===== src/rtl/ps2_host_tx_pkg.sv =====
// Shared PS/2 definitions: default timing constants, transmitter state encoding,
// and frame helpers used by the host transmitter (and the receiver).
package ps2_host_tx_pkg;

  localparam int unsigned PS2_INHIBIT_CYCLES = 3840;
  localparam int unsigned PS2_REQ_CYCLES     = 320;
  localparam int unsigned PS2_SAMPLE_DELAY   = 10;
  localparam int unsigned PS2_START_TIMEOUT  = 480000;
  localparam int unsigned PS2_FRAME_TIMEOUT  = 64000;
  localparam int unsigned PS2_FRAME_FALLS    = 11;

  typedef enum logic [2:0] {
    ST_IDLE,
    ST_INHIBIT,
    ST_REQUEST,
    ST_SEND,
    ST_ACK,
    ST_RELEASE_WAIT
  } ps2_tx_state_e;

  function automatic logic odd_parity(input logic [7:0] d);
    return ~^d;
  endfunction

  // Bit the host presents after device fall idx: 1..8 data LSB first, 9 parity, 10 stop.
  function automatic logic frame_bit(input logic [7:0] d, input logic p, input logic [3:0] idx);
    if (idx >= 4'd1 && idx <= 4'd8) begin
      return d[3'(idx - 4'd1)];
    end else if (idx == 4'd9) begin
      return p;
    end else begin
      return 1'b1;
    end
  endfunction

endpackage


===== src/rtl/ps2_line_filter.sv =====
// Two-flop synchronizer plus debounce for one PS/2 line; emits filtered level
// and one-cycle fall/rise pulses when a new level is accepted.
module ps2_line_filter #(
  parameter int unsigned SAMPLE_DELAY = 10
) (
  input  logic clk,
  input  logic rst_n,
  input  logic line_in,
  output logic level,
  output logic fall,
  output logic rise
);

  logic        sync1_q, sync1_d;
  logic        sync2_q, sync2_d;
  logic        level_q, level_d;
  logic        fall_q, fall_d;
  logic        rise_q, rise_d;
  logic [15:0] cnt_q, cnt_d;

  always_comb begin
    sync1_d = line_in;
    sync2_d = sync1_q;
    level_d = level_q;
    cnt_d   = '0;
    fall_d  = 1'b0;
    rise_d  = 1'b0;
    // A new level must persist for SAMPLE_DELAY consecutive cycles before it is taken.
    if (sync2_q != level_q) begin
      if (cnt_q == 16'(SAMPLE_DELAY - 1)) begin
        level_d = sync2_q;
        fall_d  = ~sync2_q;
        rise_d  = sync2_q;
      end else begin
        cnt_d = cnt_q + 16'd1;
      end
    end
  end

  always_ff @(posedge clk) begin
    if (!rst_n) begin
      sync1_q <= 1'b1;
      sync2_q <= 1'b1;
      level_q <= 1'b1;
      cnt_q   <= '0;
      fall_q  <= 1'b0;
      rise_q  <= 1'b0;
    end else begin
      sync1_q <= sync1_d;
      sync2_q <= sync2_d;
      level_q <= level_d;
      cnt_q   <= cnt_d;
      fall_q  <= fall_d;
      rise_q  <= rise_d;
    end
  end

  assign level = level_q;
  assign fall  = fall_q;
  assign rise  = rise_q;

endmodule


===== src/rtl/ps2_host_tx.sv =====
// PS/2 host-to-device transmitter: inhibits the clock, requests to send, then
// shifts a command byte out on device clock falls and collects the ACK bit.
module ps2_host_tx
  import ps2_host_tx_pkg::*;
#(
  parameter int unsigned INHIBIT_CYCLES = PS2_INHIBIT_CYCLES,
  parameter int unsigned REQ_CYCLES     = PS2_REQ_CYCLES,
  parameter int unsigned SAMPLE_DELAY   = PS2_SAMPLE_DELAY,
  parameter int unsigned START_TIMEOUT  = PS2_START_TIMEOUT,
  parameter int unsigned FRAME_TIMEOUT  = PS2_FRAME_TIMEOUT
) (
  input  logic       clk32,
  input  logic       rst_n,
  input  logic       kbd_clk,
  input  logic       kbd_dat,
  input  logic       tx_start,
  input  logic [7:0] tx_data,
  output logic       kbd_clk_oe,
  output logic       kbd_dat_oe,
  output logic       busy,
  output logic       tx_done,
  output logic       tx_error
);

  ps2_tx_state_e state_q, state_d;
  logic [31:0]   cnt_q, cnt_d;
  logic [3:0]    bit_cnt_q, bit_cnt_d;
  logic [7:0]    data_q, data_d;
  logic          parity_q, parity_d;
  logic          dat_oe_q, dat_oe_d;
  logic          nack_q, nack_d;
  logic          done_q, done_d;
  logic          error_q, error_d;
  logic          dat_s1_q, dat_s1_d;
  logic          dat_s2_q, dat_s2_d;
  logic          timed_out;
  logic          clk_level, clk_fall, clk_rise;

  ps2_line_filter #(
    .SAMPLE_DELAY(SAMPLE_DELAY)
  ) u_clk_filter (
    .clk    (clk32),
    .rst_n  (rst_n),
    .line_in(kbd_clk),
    .level  (clk_level),
    .fall   (clk_fall),
    .rise   (clk_rise)
  );

  always_ff @(posedge clk32) begin
    if (!rst_n) begin
      state_q   <= ST_IDLE;
      cnt_q     <= '0;
      bit_cnt_q <= '0;
      data_q    <= '0;
      parity_q  <= 1'b0;
      dat_oe_q  <= 1'b0;
      nack_q    <= 1'b0;
      done_q    <= 1'b0;
      error_q   <= 1'b0;
      dat_s1_q  <= 1'b1;
      dat_s2_q  <= 1'b1;
    end else begin
      state_q   <= state_d;
      cnt_q     <= cnt_d;
      bit_cnt_q <= bit_cnt_d;
      data_q    <= data_d;
      parity_q  <= parity_d;
      dat_oe_q  <= dat_oe_d;
      nack_q    <= nack_d;
      done_q    <= done_d;
      error_q   <= error_d;
      dat_s1_q  <= dat_s1_d;
      dat_s2_q  <= dat_s2_d;
    end
  end

  always_comb begin
    state_d   = state_q;
    cnt_d     = cnt_q;
    bit_cnt_d = bit_cnt_q;
    data_d    = data_q;
    parity_d  = parity_q;
    dat_oe_d  = dat_oe_q;
    nack_d    = nack_q;
    done_d    = 1'b0;
    error_d   = 1'b0;
    dat_s1_d  = kbd_dat;
    dat_s2_d  = dat_s1_q;
    // One timer serves both watchdogs: start window until fall 1, frame window after it.
    timed_out = (bit_cnt_q == '0) ? (cnt_q == 32'(START_TIMEOUT - 1))
                                  : (cnt_q == 32'(FRAME_TIMEOUT - 1));
    case (state_q)
      ST_IDLE: begin
        dat_oe_d = 1'b0;
        if (tx_start && !done_q) begin
          data_d    = tx_data;
          parity_d  = odd_parity(tx_data);
          bit_cnt_d = '0;
          cnt_d     = '0;
          nack_d    = 1'b0;
          state_d   = ST_INHIBIT;
        end
      end
      ST_INHIBIT: begin
        if (cnt_q == 32'(INHIBIT_CYCLES - 1)) begin
          cnt_d   = '0;
          state_d = ST_REQUEST;
        end else begin
          cnt_d = cnt_q + 32'd1;
        end
      end
      ST_REQUEST: begin
        if (cnt_q == 32'(REQ_CYCLES - 1)) begin
          cnt_d    = '0;
          dat_oe_d = 1'b1;
          state_d  = ST_SEND;
        end else begin
          cnt_d = cnt_q + 32'd1;
        end
      end
      ST_SEND: begin
        if (timed_out) begin
          state_d   = ST_IDLE;
          cnt_d     = '0;
          bit_cnt_d = '0;
          dat_oe_d  = 1'b0;
          done_d    = 1'b1;
          error_d   = 1'b1;
        end else if (clk_fall) begin
          bit_cnt_d = bit_cnt_q + 4'd1;
          cnt_d     = (bit_cnt_q == '0) ? '0 : cnt_q + 32'd1;
          if (bit_cnt_q == 4'(PS2_FRAME_FALLS - 1)) begin
            nack_d   = dat_s2_q;
            dat_oe_d = 1'b0;
            state_d  = ST_ACK;
          end else begin
            dat_oe_d = ~frame_bit(data_q, parity_q, bit_cnt_q + 4'd1);
          end
        end else begin
          cnt_d = cnt_q + 32'd1;
        end
      end
      ST_ACK, ST_RELEASE_WAIT: begin
        cnt_d = cnt_q + 32'd1;
        if (timed_out) begin
          state_d   = ST_IDLE;
          cnt_d     = '0;
          bit_cnt_d = '0;
          done_d    = 1'b1;
          error_d   = 1'b1;
        end else if (state_q == ST_ACK) begin
          if (clk_rise) begin
            state_d = ST_RELEASE_WAIT;
          end
        end else if (clk_level && dat_s2_q) begin
          state_d   = ST_IDLE;
          cnt_d     = '0;
          bit_cnt_d = '0;
          done_d    = 1'b1;
          error_d   = nack_q;
        end
      end
      default: begin
        state_d  = ST_IDLE;
        dat_oe_d = 1'b0;
      end
    endcase
  end

  always_comb begin
    kbd_clk_oe = (state_q == ST_INHIBIT) || (state_q == ST_REQUEST);
    kbd_dat_oe = (state_q == ST_REQUEST) || ((state_q == ST_SEND) && dat_oe_q);
    busy       = (state_q != ST_IDLE) || done_q;
    tx_done    = done_q;
    tx_error   = error_q;
  end

endmodule

===== config.mk =====
export PLATFORM = ihp-sg13g2
export DESIGN_NAME = ps2_host_tx
export DESIGN_NICKNAME = d
export VERILOG_FILES = /design/src/rtl/ps2_host_tx_pkg.sv /design/src/rtl/ps2_line_filter.sv /design/src/rtl/ps2_host_tx.sv
export SDC_FILE = /design/constraint.sdc
export NUM_CORES = 1
export LEC_CHECK = 0
export ABC_CLOCK_PERIOD_IN_PS = 1500
export BUFFER_PORTS_ARGS = -buffer_cell sg13g2_buf_2
export CORE_UTILIZATION = 60
export CTS_CLUSTER_DIAMETER = 120
export DETAILED_ROUTE_END_ITERATION = 10
export PLACE_DENSITY = 0.76
export RECOVER_POWER = 100
export SETUP_SLACK_MARGIN = 0.02
export SYNTH_ARGS = -nofsm -noshare
export SYNTH_HDL_FRONTEND = slang
export SYNTH_SLANG_ARGS = --single-unit
export TNS_END_PERCENT = 30

===== constraint.sdc =====
create_clock -name clk32 -period 1.5 [get_ports clk32]
set_input_delay 0 -clock clk32 [delete_from_list [all_inputs] [get_ports clk32]]
set_output_delay 0 -clock clk32 [all_outputs]
set_load 0.005 [all_outputs]

-- Yosys cells after proc, flatten, opt, wreduce, memory -nomap -nowiden
Cells that the tools add are included.
- $add $sub $neg: 4
- $lt $le $gt $ge: 3
- equality and inequality tests: 25
- multiplexer cells: 56
- bitwise gates (word level): 5
- reduce and logical (&&, ||, !) cells: 26
- operators with widths (cell ; count):
    $mux 32 ; 9
    $pmux 32 s5 ; 1
    $add 32x1->32 const B ; 1
    $eq 32x12->1 const B ; 1
    $eq 32x16->1 const B ; 1
    $eq 32x19->1 const B ; 1
    $eq 32x9->1 const B ; 1
    $mux 3 ; 10
    $mux 4 ; 6
    $mux 1 ; 23
    $add 16x1->16 const B ; 1
    $eq 16x4->1 const B ; 1
    $pmux 3 s5 ; 1
    $pmux 4 s3 ; 1
    $ne 2x2->1 const B ; 5
    $reduce_and 5->1 ; 2
    $ne 3x3->1 const B ; 3
    $eq 4x4->1 const B ; 2
    $reduce_xnor 8->1 ; 1
    $reduce_and 7->1 ; 1
    $eq 3x2->1 const B ; 2
    $eq 3x3->1 const B ; 2
    $pmux 1 s2 ; 3
    $reduce_and 2->1 ; 3
    other kinds (25) ; 37
- bits in registers: 75
- output and inout port bits: 5
- word-level logic and storage cells: 136

-- Depth between registers and ports, before layout
Gate-level depths: netlist (run 1).
- depth in word-level cells: 14
- depth in mapped cells: 9
- mapped depth without buffers: 6

-- Hierarchy
A second synthesis (run 1) with hierarchy kept.
- cell total of the unflattened synthesis: 512
- area total of the unflattened synthesis: 8068.5 sq um
- modules (own cells, without submodules) (module ; times used ; cells an instance ; area each (sq um) ; sequential area each (sq um)):
    ps2_host_tx ; 1 ; 405 ; 6141.6 ; 2645.4
    ps2_line_filter ; 1 ; 107 ; 1926.9 ; 1028.8

-- Worst setup path after synthesis (run 1)
No wires, ideal clock.
- path kind: register to register
- from: register cnt_q[9]
- to: register cnt_q[25]
- library setup time: 126 ps
- arrival time: 1231 ps
- required time: 1374 ps
- setup slack: 143 ps
- stages on the path, launching flop included: 8
- period minus slack after synthesis: 1357 ps
- path through: dfrbpq_1 > and4_1 > nand3_1 > buf_1 > nor4_2 > nand4_1 > mux2_1 > a21oi_1
- cells in the longest elaborated chain, start to end: 5
- elaborated cells between the ends (all ways): 15
- ends and longest elaborated chain (what ; line ; text):
    start, declared ; ps2_host_tx.sv:26 ; logic [31:0] cnt_q, cnt_d;
    start signal, assigned ; ps2_host_tx.sv:65 ; cnt_q <= cnt_d;
    $add 32x1->32 ; - ;
    $mux 32, on equally long branches ; ps2_host_tx.sv:156, ps2_host_tx.sv:132 ;
    $mux 32, on equally long branches ; ps2_host_tx.sv:152, ps2_host_tx.sv:130 ;
    $mux 32, on equally long branches ; ps2_host_tx.sv:146, ps2_host_tx.sv:123 ;
    $pmux 32 s5 (*) ; ps2_host_tx.sv:93 ; case (state_q)
Mark *: on every way between the ends. The rest lies on a longest branch, timed or not.
A chain may end at the register's enable or synchronous reset.

-- Final worst setup path (run 1)
- from: register cnt_q[13]
- to: register cnt_q[30]
The elaborated chain is that of the path after synthesis.

==> impl_metrics.json, run 1 <==
{
  "clk-insertion-delay-late_ps": 330,
  "drv_fanout": 1,
  "synthTopCellsByArea": "dfrbpq_1, a21oi_1, nand2_1",
  "cts_root_buf": "buf_4",
  "hpwlAfterDp_mm": 10.8,
  "route.layer.metal2.wl_mm": 8.10,
  "grt_pass1_vias": 3901,
  "start_util_pct": 62.0,
  "io_buffers": 17,
  "p_per_area_mw_per_mm2": 559,
  "dieHeight_um": 152,
  "min_delay_worst_endpoint": "parity_q",
  "grt_max_degree": 17,
  "clk_pin_slew_worst_paths_ps": 30,
  "cp_max_fo": 4,
  "vias_per_cell": 5.98,
  "vias": 4174,
  "status": "finished with violations",
  "worst_pin_slew_ps": 343,
  "num_tap_cells": 0,
  "post-route-util_pct": 74.5,
  "final_cell_mix": "tiehi, dfrbpq_1, buf_1",
  "grtUsageTotal_pct": 8.68,
  "final_antenna_net_count": 0,
  "grt_setup_unrepaired": "true",
  "area_growth_pct": 20.1,
  "yosysUniqueCellTypes": 35,
  "holdPathStages": 6,
  "leakagePower_nw": 263,
  "h-tree-depth": 4,
  "r2r_cells": 9,
  "setup_violations": 0,
  "grt_pass1_wl_mm": 23.9,
  "rr_endpoint": "cnt_q[30]",
  "endpoint_kind": "register",
  "rows": 30,
  "ys.warnings.count": 1,
  "syn_area_mm2": 0.00820,
  "layout_commonest_cell": "tiehi",
  "violations": "fanout limit",
  "multiInputGateArea_mm2": 0.00407,
  "totalWireLength_mm": 14.9,
  "dieArea_mm2": 0.0231,
  "gr-total-overflow": 0,
  "cts_tree": "done",
  "critPathArrivalTime_ps": 1660,
  "antenna_found_initial": 0,
  "period_share_pct": 97.5,
  "synth_seq_cells": 75,
  "seq_area_mm2": 0.00369,
  "finClkSkew_ps": 5.95,
  "drc": 0,
  "fin_cells": 698,
  "crit_path_start_kind": "register",
  "fp.coreArea_mm2": 0.0132,
  "wl_per_cell_um": 21.3,
  "syn-instance-count": 538,
  "fmaxAchievable_ghz": 0.684,
  "required_ps": 1700,
  "boundaryPins": 18,
  "synthFlopType": "dfrbpq_1",
  "clock-sinks": 75,
  "numCtsBuffers": 17,
  "final_nets": 708,
  "hp-class": "in -> reg",
  "wl_metal4_um": 812,
  "synth.avg_cell_area_um2": 15.3,
  "cts_buffer_depth": 2,
  "rrSetupSlack_ps": 40,
  "yosys.area.top_type": "dfrbpq_1",
  "fin_crit_ps": 1460,
  "r2r_start": "cnt_q[13]",
  "drv_cap": 0,
  "gp_congestion": 0.456,
  "synth-seq-area-share_pct": 44.8,
  "hp-start": "tx_start",
  "path_class": "reg -> reg",
  "fillers": 594,
  "synth.top_cell.area_share_pct": 44.8,
  "max_slew_margin_pct": 86.3,
  "dr.pass1.iters": 5,
  "antenna_cells": 0,
  "dp_cells": 643,
  "drt_iter0_drc": 296,
  "ir_drop_v": 0.00891,
  "drv_slew": 0,
  "metal3WireLength_mm": 5.96,
  "fp.dieW_um": 152,
  "finalHoldViolCount": 0,
  "final_layout_size_suffix_gt1_share_pct": 11.6
}
-- metal layers --
layer	share of wire, %	vias up	GRT usage, %
Metal5	0	-	0
Metal3	40	156	12.2
Metal1	-	2156	-
Metal4	5.5	0	0
Metal2	54	1862	24.0
-- kinds of logic (layout without fill, tap and decap cells) --
logic type                Yosys count  in the layout  share of synthesized area, %
AOI/OAI and AO/OA                  98             98                          11.6
xor gates and xnor gates           37             37                          6.55
buffers and inverters              68            154                          6.37
DFF                                75             75                          44.8
muxes                               8              8                          1.77
other                               1             75                        0.0885
and+or+nand+nor                   251            251                          28.9
-- registers in the layout, summed over array words and instances, names as in the netlist --
| name | count |
|---|---|
| state_q | 3 |
| dat_s1_q | 1 |
| cnt_q | 32 |
| u_clk_filter.sync1_q | 1 |
| dat_s2_q | 1 |
| u_clk_filter.rise | 1 |
| dat_oe_q | 1 |
| u_clk_filter.cnt_q | 16 |
| u_clk_filter.level | 1 |
| u_clk_filter.sync2_q | 1 |
| bit_cnt_q | 4 |
| u_clk_filter.fall | 1 |
| parity_q | 1 |
| nack_q | 1 |
| data_q | 8 |
| tx_done | 1 |
| tx_error | 1 |
-- worst max-delay path: stages, from the launching register on --
cell      delay, ps
dfrbpq_2        200
and3_1          140
nand4_1         160
buf_2           140
nor4_2          210
buf_1           130
buf_1            80
nand2_1          90
o21ai_1         110
a22oi_1          80
-- worst max path at each step --
| stage | start | endpoint | slack, ps | cells after the start |
|---|---|---|---|---|
| floorplan | cnt_q[9] | cnt_q[25] | 140 | 7 |
| global placement | bit_cnt_q[1] | cnt_q[31] | 40 | 6 |
| detailed placement | cnt_q[20] | cnt_q[14] | 2 | 8 |
| CTS | cnt_q[17] | cnt_q[30] | 8 | 7 |
| global route | cnt_q[18] | cnt_q[30] | -60 | 9 |
| finish | cnt_q[13] | cnt_q[30] | 40 | 9 |
-- timing repair --
action	4_1_cts	5_1_grt
pin swaps	1	19
setup endpoints to repair	6	37
resized for setup	0	36
hold endpoints to repair	21	0
setup buffers	2	18
hold buffers	13	0
-- Yosys cell counts (8+ instances only) --
cell / n
buf_2: 11
nand3_1: 28
buf_1: 25
o21ai_1: 34
xnor2_1: 18
inv_1: 28
and2_1: 12
nor2b_1: 9
nand4_1: 22
nor3_1: 17
mux2_1: 8
nand2b_1: 9
xor2_1: 19
nor2_1: 49
nor4_1: 13
nand2_1: 51
dfrbpq_1: 75
a21oi_1: 47
-- power breakdown --
| part | switching [mW] | total (mW) | internal (mW) |
|---|---|---|---|
| Clock | 0.527 | 1.34 | 0.813 |
| Sequential | 0.0464 | 2.90 | 2.86 |
| Combinational | 0.787 | 1.27 | 0.480 |
-- through the flow --
step	setup WS, ps	hold WS, ps	instance area, µm²	setup TNS (ps)	power [mW]
floorplan	143	96.8	8740	0	3.73
global placement	41.8	161	8930	0	4.05
detailed placement	2.37	169	8930	0	4.07
CTS	8.03	100	9600	0	5.46
global route	-58.3	89.3	9850	-77.0	5.74
finish	37.2	108	9850	0	5.51
-- area by class of cell --
cell class                 instances  area share, %
multi-input combinational        394           41.3
inverter                          28           1.55
timing repair buffer             104           9.89
tie                               75           5.52
clock buffer                      17           3.98
sequential                        75           37.5
clock inverter                     5          0.276
(Power assumes the default switching activity.)
==> run 2, diff against run 1 <==
--- a/config.mk
+++ b/config.mk
@@ -15,5 +15,6 @@
 export SETUP_SLACK_MARGIN = 0.02
 export SYNTH_ARGS = -nofsm -noshare
 export SYNTH_HDL_FRONTEND = slang
+export SYNTH_HIERARCHICAL = 1
 export SYNTH_SLANG_ARGS = --single-unit
 export TNS_END_PERCENT = 30
==> run 2 against run 1 <==
Against the previous run: the run still ends with fanout limit unresolved; first-iteration DRC count is 25% lower; sequential cell count stayed put; clock skew hardly changed; synthesized area is 1.7% lower; routed wire length is 7.6% lower; sequential share of layout area is 0.96 points higher; combinational power is 19% lower; fmax is 2.8% higher; via count is 6.2% lower; critical path type unchanged; critical endpoint is now bit_cnt_q[2]; largest cell class unchanged; largest power group unchanged; highest routed layer is now Metal5.
==> impl_metrics.json, run 2 <==
{
  "grt_max_degree": 17,
  "cpPeakStageDelay_ps": 280,
  "drt_iter0_drc": 221,
  "fmaxAchievable_ghz": 0.703,
  "fp.dieW_um": 151,
  "synth_seq_cells": 75,
  "layout_commonest_cell": "tiehi",
  "totalWireLength_mm": 13.7,
  "grt_pass1_wl_mm": 22.5,
  "synthFlopType": "dfrbpq_1",
  "grt_busiest_layer": "Metal2",
  "period_share_pct": 94.8,
  "clk_pin_slew_worst_paths_ps": 30,
  "synth.most_common_cell": "dfrbpq_1",
  "max_slew_margin_pct": 90.2,
  "io_buffers": 17,
  "grt_setup_unrepaired": "true",
  "required_ps": 1710,
  "syn-instance-count": 512,
  "final_antenna_net_count": 0,
  "synthSimpleGateAreaFrac_pct": 30.5,
  "synth_compound_area_share_pct": 7.42,
  "dieArea_mm2": 0.0228,
  "rows": 30,
  "synthTopCellsByArea": "dfrbpq_1, nor2_1, xnor2_1",
  "metal4_usage_pct": 0,
  "drv_fanout": 1,
  "final_cell_mix": "tiehi, dfrbpq_1, nor2_1",
  "endpoint_kind": "register",
  "path_class": "reg -> reg",
  "grt_pass1_vias": 3868,
  "violations": "fanout limit",
  "cp_max_fo": 5,
  "synthXorXnorAreaFrac_pct": 8.28,
  "ys_top_cells_by_count": "dfrbpq_1, nor2_1, nand2_1",
  "gp_congestion": 0.455,
  "vias_per_cell": 5.90,
  "largest_reg_flops": 32,
  "clock-sinks": 75,
  "final_layout_size_suffix_gt1_share_pct": 10.4,
  "fin_cells": 664,
  "post-route-util_pct": 73.2,
  "final_nets": 674,
  "metal2_usage_pct": 22.2,
  "hpwlAfterDp_mm": 10.1,
  "clk-insertion-delay-late_ps": 330,
  "regMostFlops": "cnt_q",
  "finalHoldViolCount": 0,
  "leakagePower_nw": 269,
  "fin_crit_ps": 1420,
  "crit_path_start_kind": "register",
  "hp-class": "in -> reg",
  "start_util_pct": 61.5,
  "h-tree-depth": 4,
  "antenna_found_initial": 0,
  "pre_cts_slack_ps": 2.22,
  "setup_violations": 0,
  "vias": 3915,
  "numCtsBuffers": 17,
  "synth_mux_area_share_pct": 2.97,
  "wl_per_cell_um": 20.7,
  "synth.top_cell.area_share_pct": 45.5,
  "tns_ps": 0,
  "synth-seq-area-share_pct": 45.5,
  "syn_area_mm2": 0.00807,
  "fp.coreArea_mm2": 0.0131,
  "worst_slack_ps": 77.5,
  "crit_chain": "nand4_1 -> nor3_2 -> and4_2 -> buf_8 -> a21oi_2 -> or3_1 -> a21oi_1",
  "worst_pin_slew_ps": 246,
  "dieHeight_um": 151,
  "area_growth_pct": 19.0,
  "design_power_total_mw": 5.28,
  "boundaryPins": 18,
  "drc": 0,
  "grtUsageTotal_pct": 8.50,
  "ys.warnings.count": 4,
  "drv_cap": 0,
  "synth_comb_area_leader": "simple AND/OR/NAND/NOR gates",
  "use_metal3_pct": 12.9,
  "antenna_cells": 0,
  "ir_drop_v": 0.0123,
  "cts_tree": "done",
  "critPathArrivalTime_ps": 1630,
  "cts_root_buf": "buf_4",
  "status": "finished with violations",
  "finClkSkew_ps": 5.52,
  "yosysUniqueCellTypes": 35,
  "dp_cells": 618,
  "cts_buffer_depth": 2,
  "yosys.area.top_type": "dfrbpq_1",
  "gr-total-overflow": 0,
  "synth.avg_cell_area_um2": 15.8,
  "drv_slew": 0,
  "rrSetupSlack_ps": 80,
  "num_tap_cells": 0,
  "slowest_stage": "and4_2",
  "p_per_area_mw_per_mm2": 549,
  "reg_top3": "cnt_q (32), u_clk_filter/cnt_q (16), data_q (8)",
  "dr.pass1.iters": 5
}
## run 2: cell families after synthesis
| group | after synthesis |
|---|---|
| AOI/OAI and AO/OA | 59 |
| buffers and inverters | 52 |
| other | 2 |
| muxes | 11 |
| DFF | 75 |
| xor gates and xnor gates | 46 |
| and+or+nand+nor | 267 |
## run 2: path summary, 6_finish.rpt
check | startpoint | endpoint | depth (start not counted)
max | cnt_q[4] | bit_cnt_q[2] | 7
min reg2reg | dat_s1_q | dat_s2_q | 1
min | tx_start | data_q[6] | 5
max reg2reg | cnt_q[4] | bit_cnt_q[2] | 7
## run 2: power breakdown
| part | switching (mW) | internal (mW) | total [mW] |
|---|---|---|---|
| clock network | 0.532 | 0.813 | 1.35 |
| registers | 0.0590 | 2.85 | 2.91 |
| logic | 0.619 | 0.407 | 1.03 |
| total | 1.21 | 4.07 | 5.28 |
## run 2: worst max-delay path: cells and delay by family (launching register included)
| kind | cells | cell delay (ps) |
|---|---|---|
| buf+inv | 1 | 100 |
| simple gates | 4 | 830 |
| flops | 1 | 200 |
| compound gates | 2 | 160 |
## run 2: area by class of cell
class	count	area [µm²]
clock buffers	17	392
flip-flops and latches	75	3690
inverters	19	103
repair buffers	90	833
clock inverters	5	27.2
fillers	597	3510
multi-input cells	383	4020
tie cells	75	544
## run 2: layer usage
layer	wire, µm	part of all wire, %
Metal5	21	0.15
Metal3	5590	41
Metal4	570	4.1
Metal2	7560	55
## run 2: stage by stage
stage	cell area (µm²)	hold slack, ps
floorplan	8600	73.3
global placement	8800	162
detailed placement	8800	168
CTS	9450	67.8
global route	9600	77.6
finish	9600	83.1
## run 2: what timing repair did
action	CTS	global route
gates resized for setup	2	21
pin swaps	3	12
setup endpoints to repair	5	30
endpoints found under the hold margin	10	0
setup buffers	0	11
hold buffers	13	0
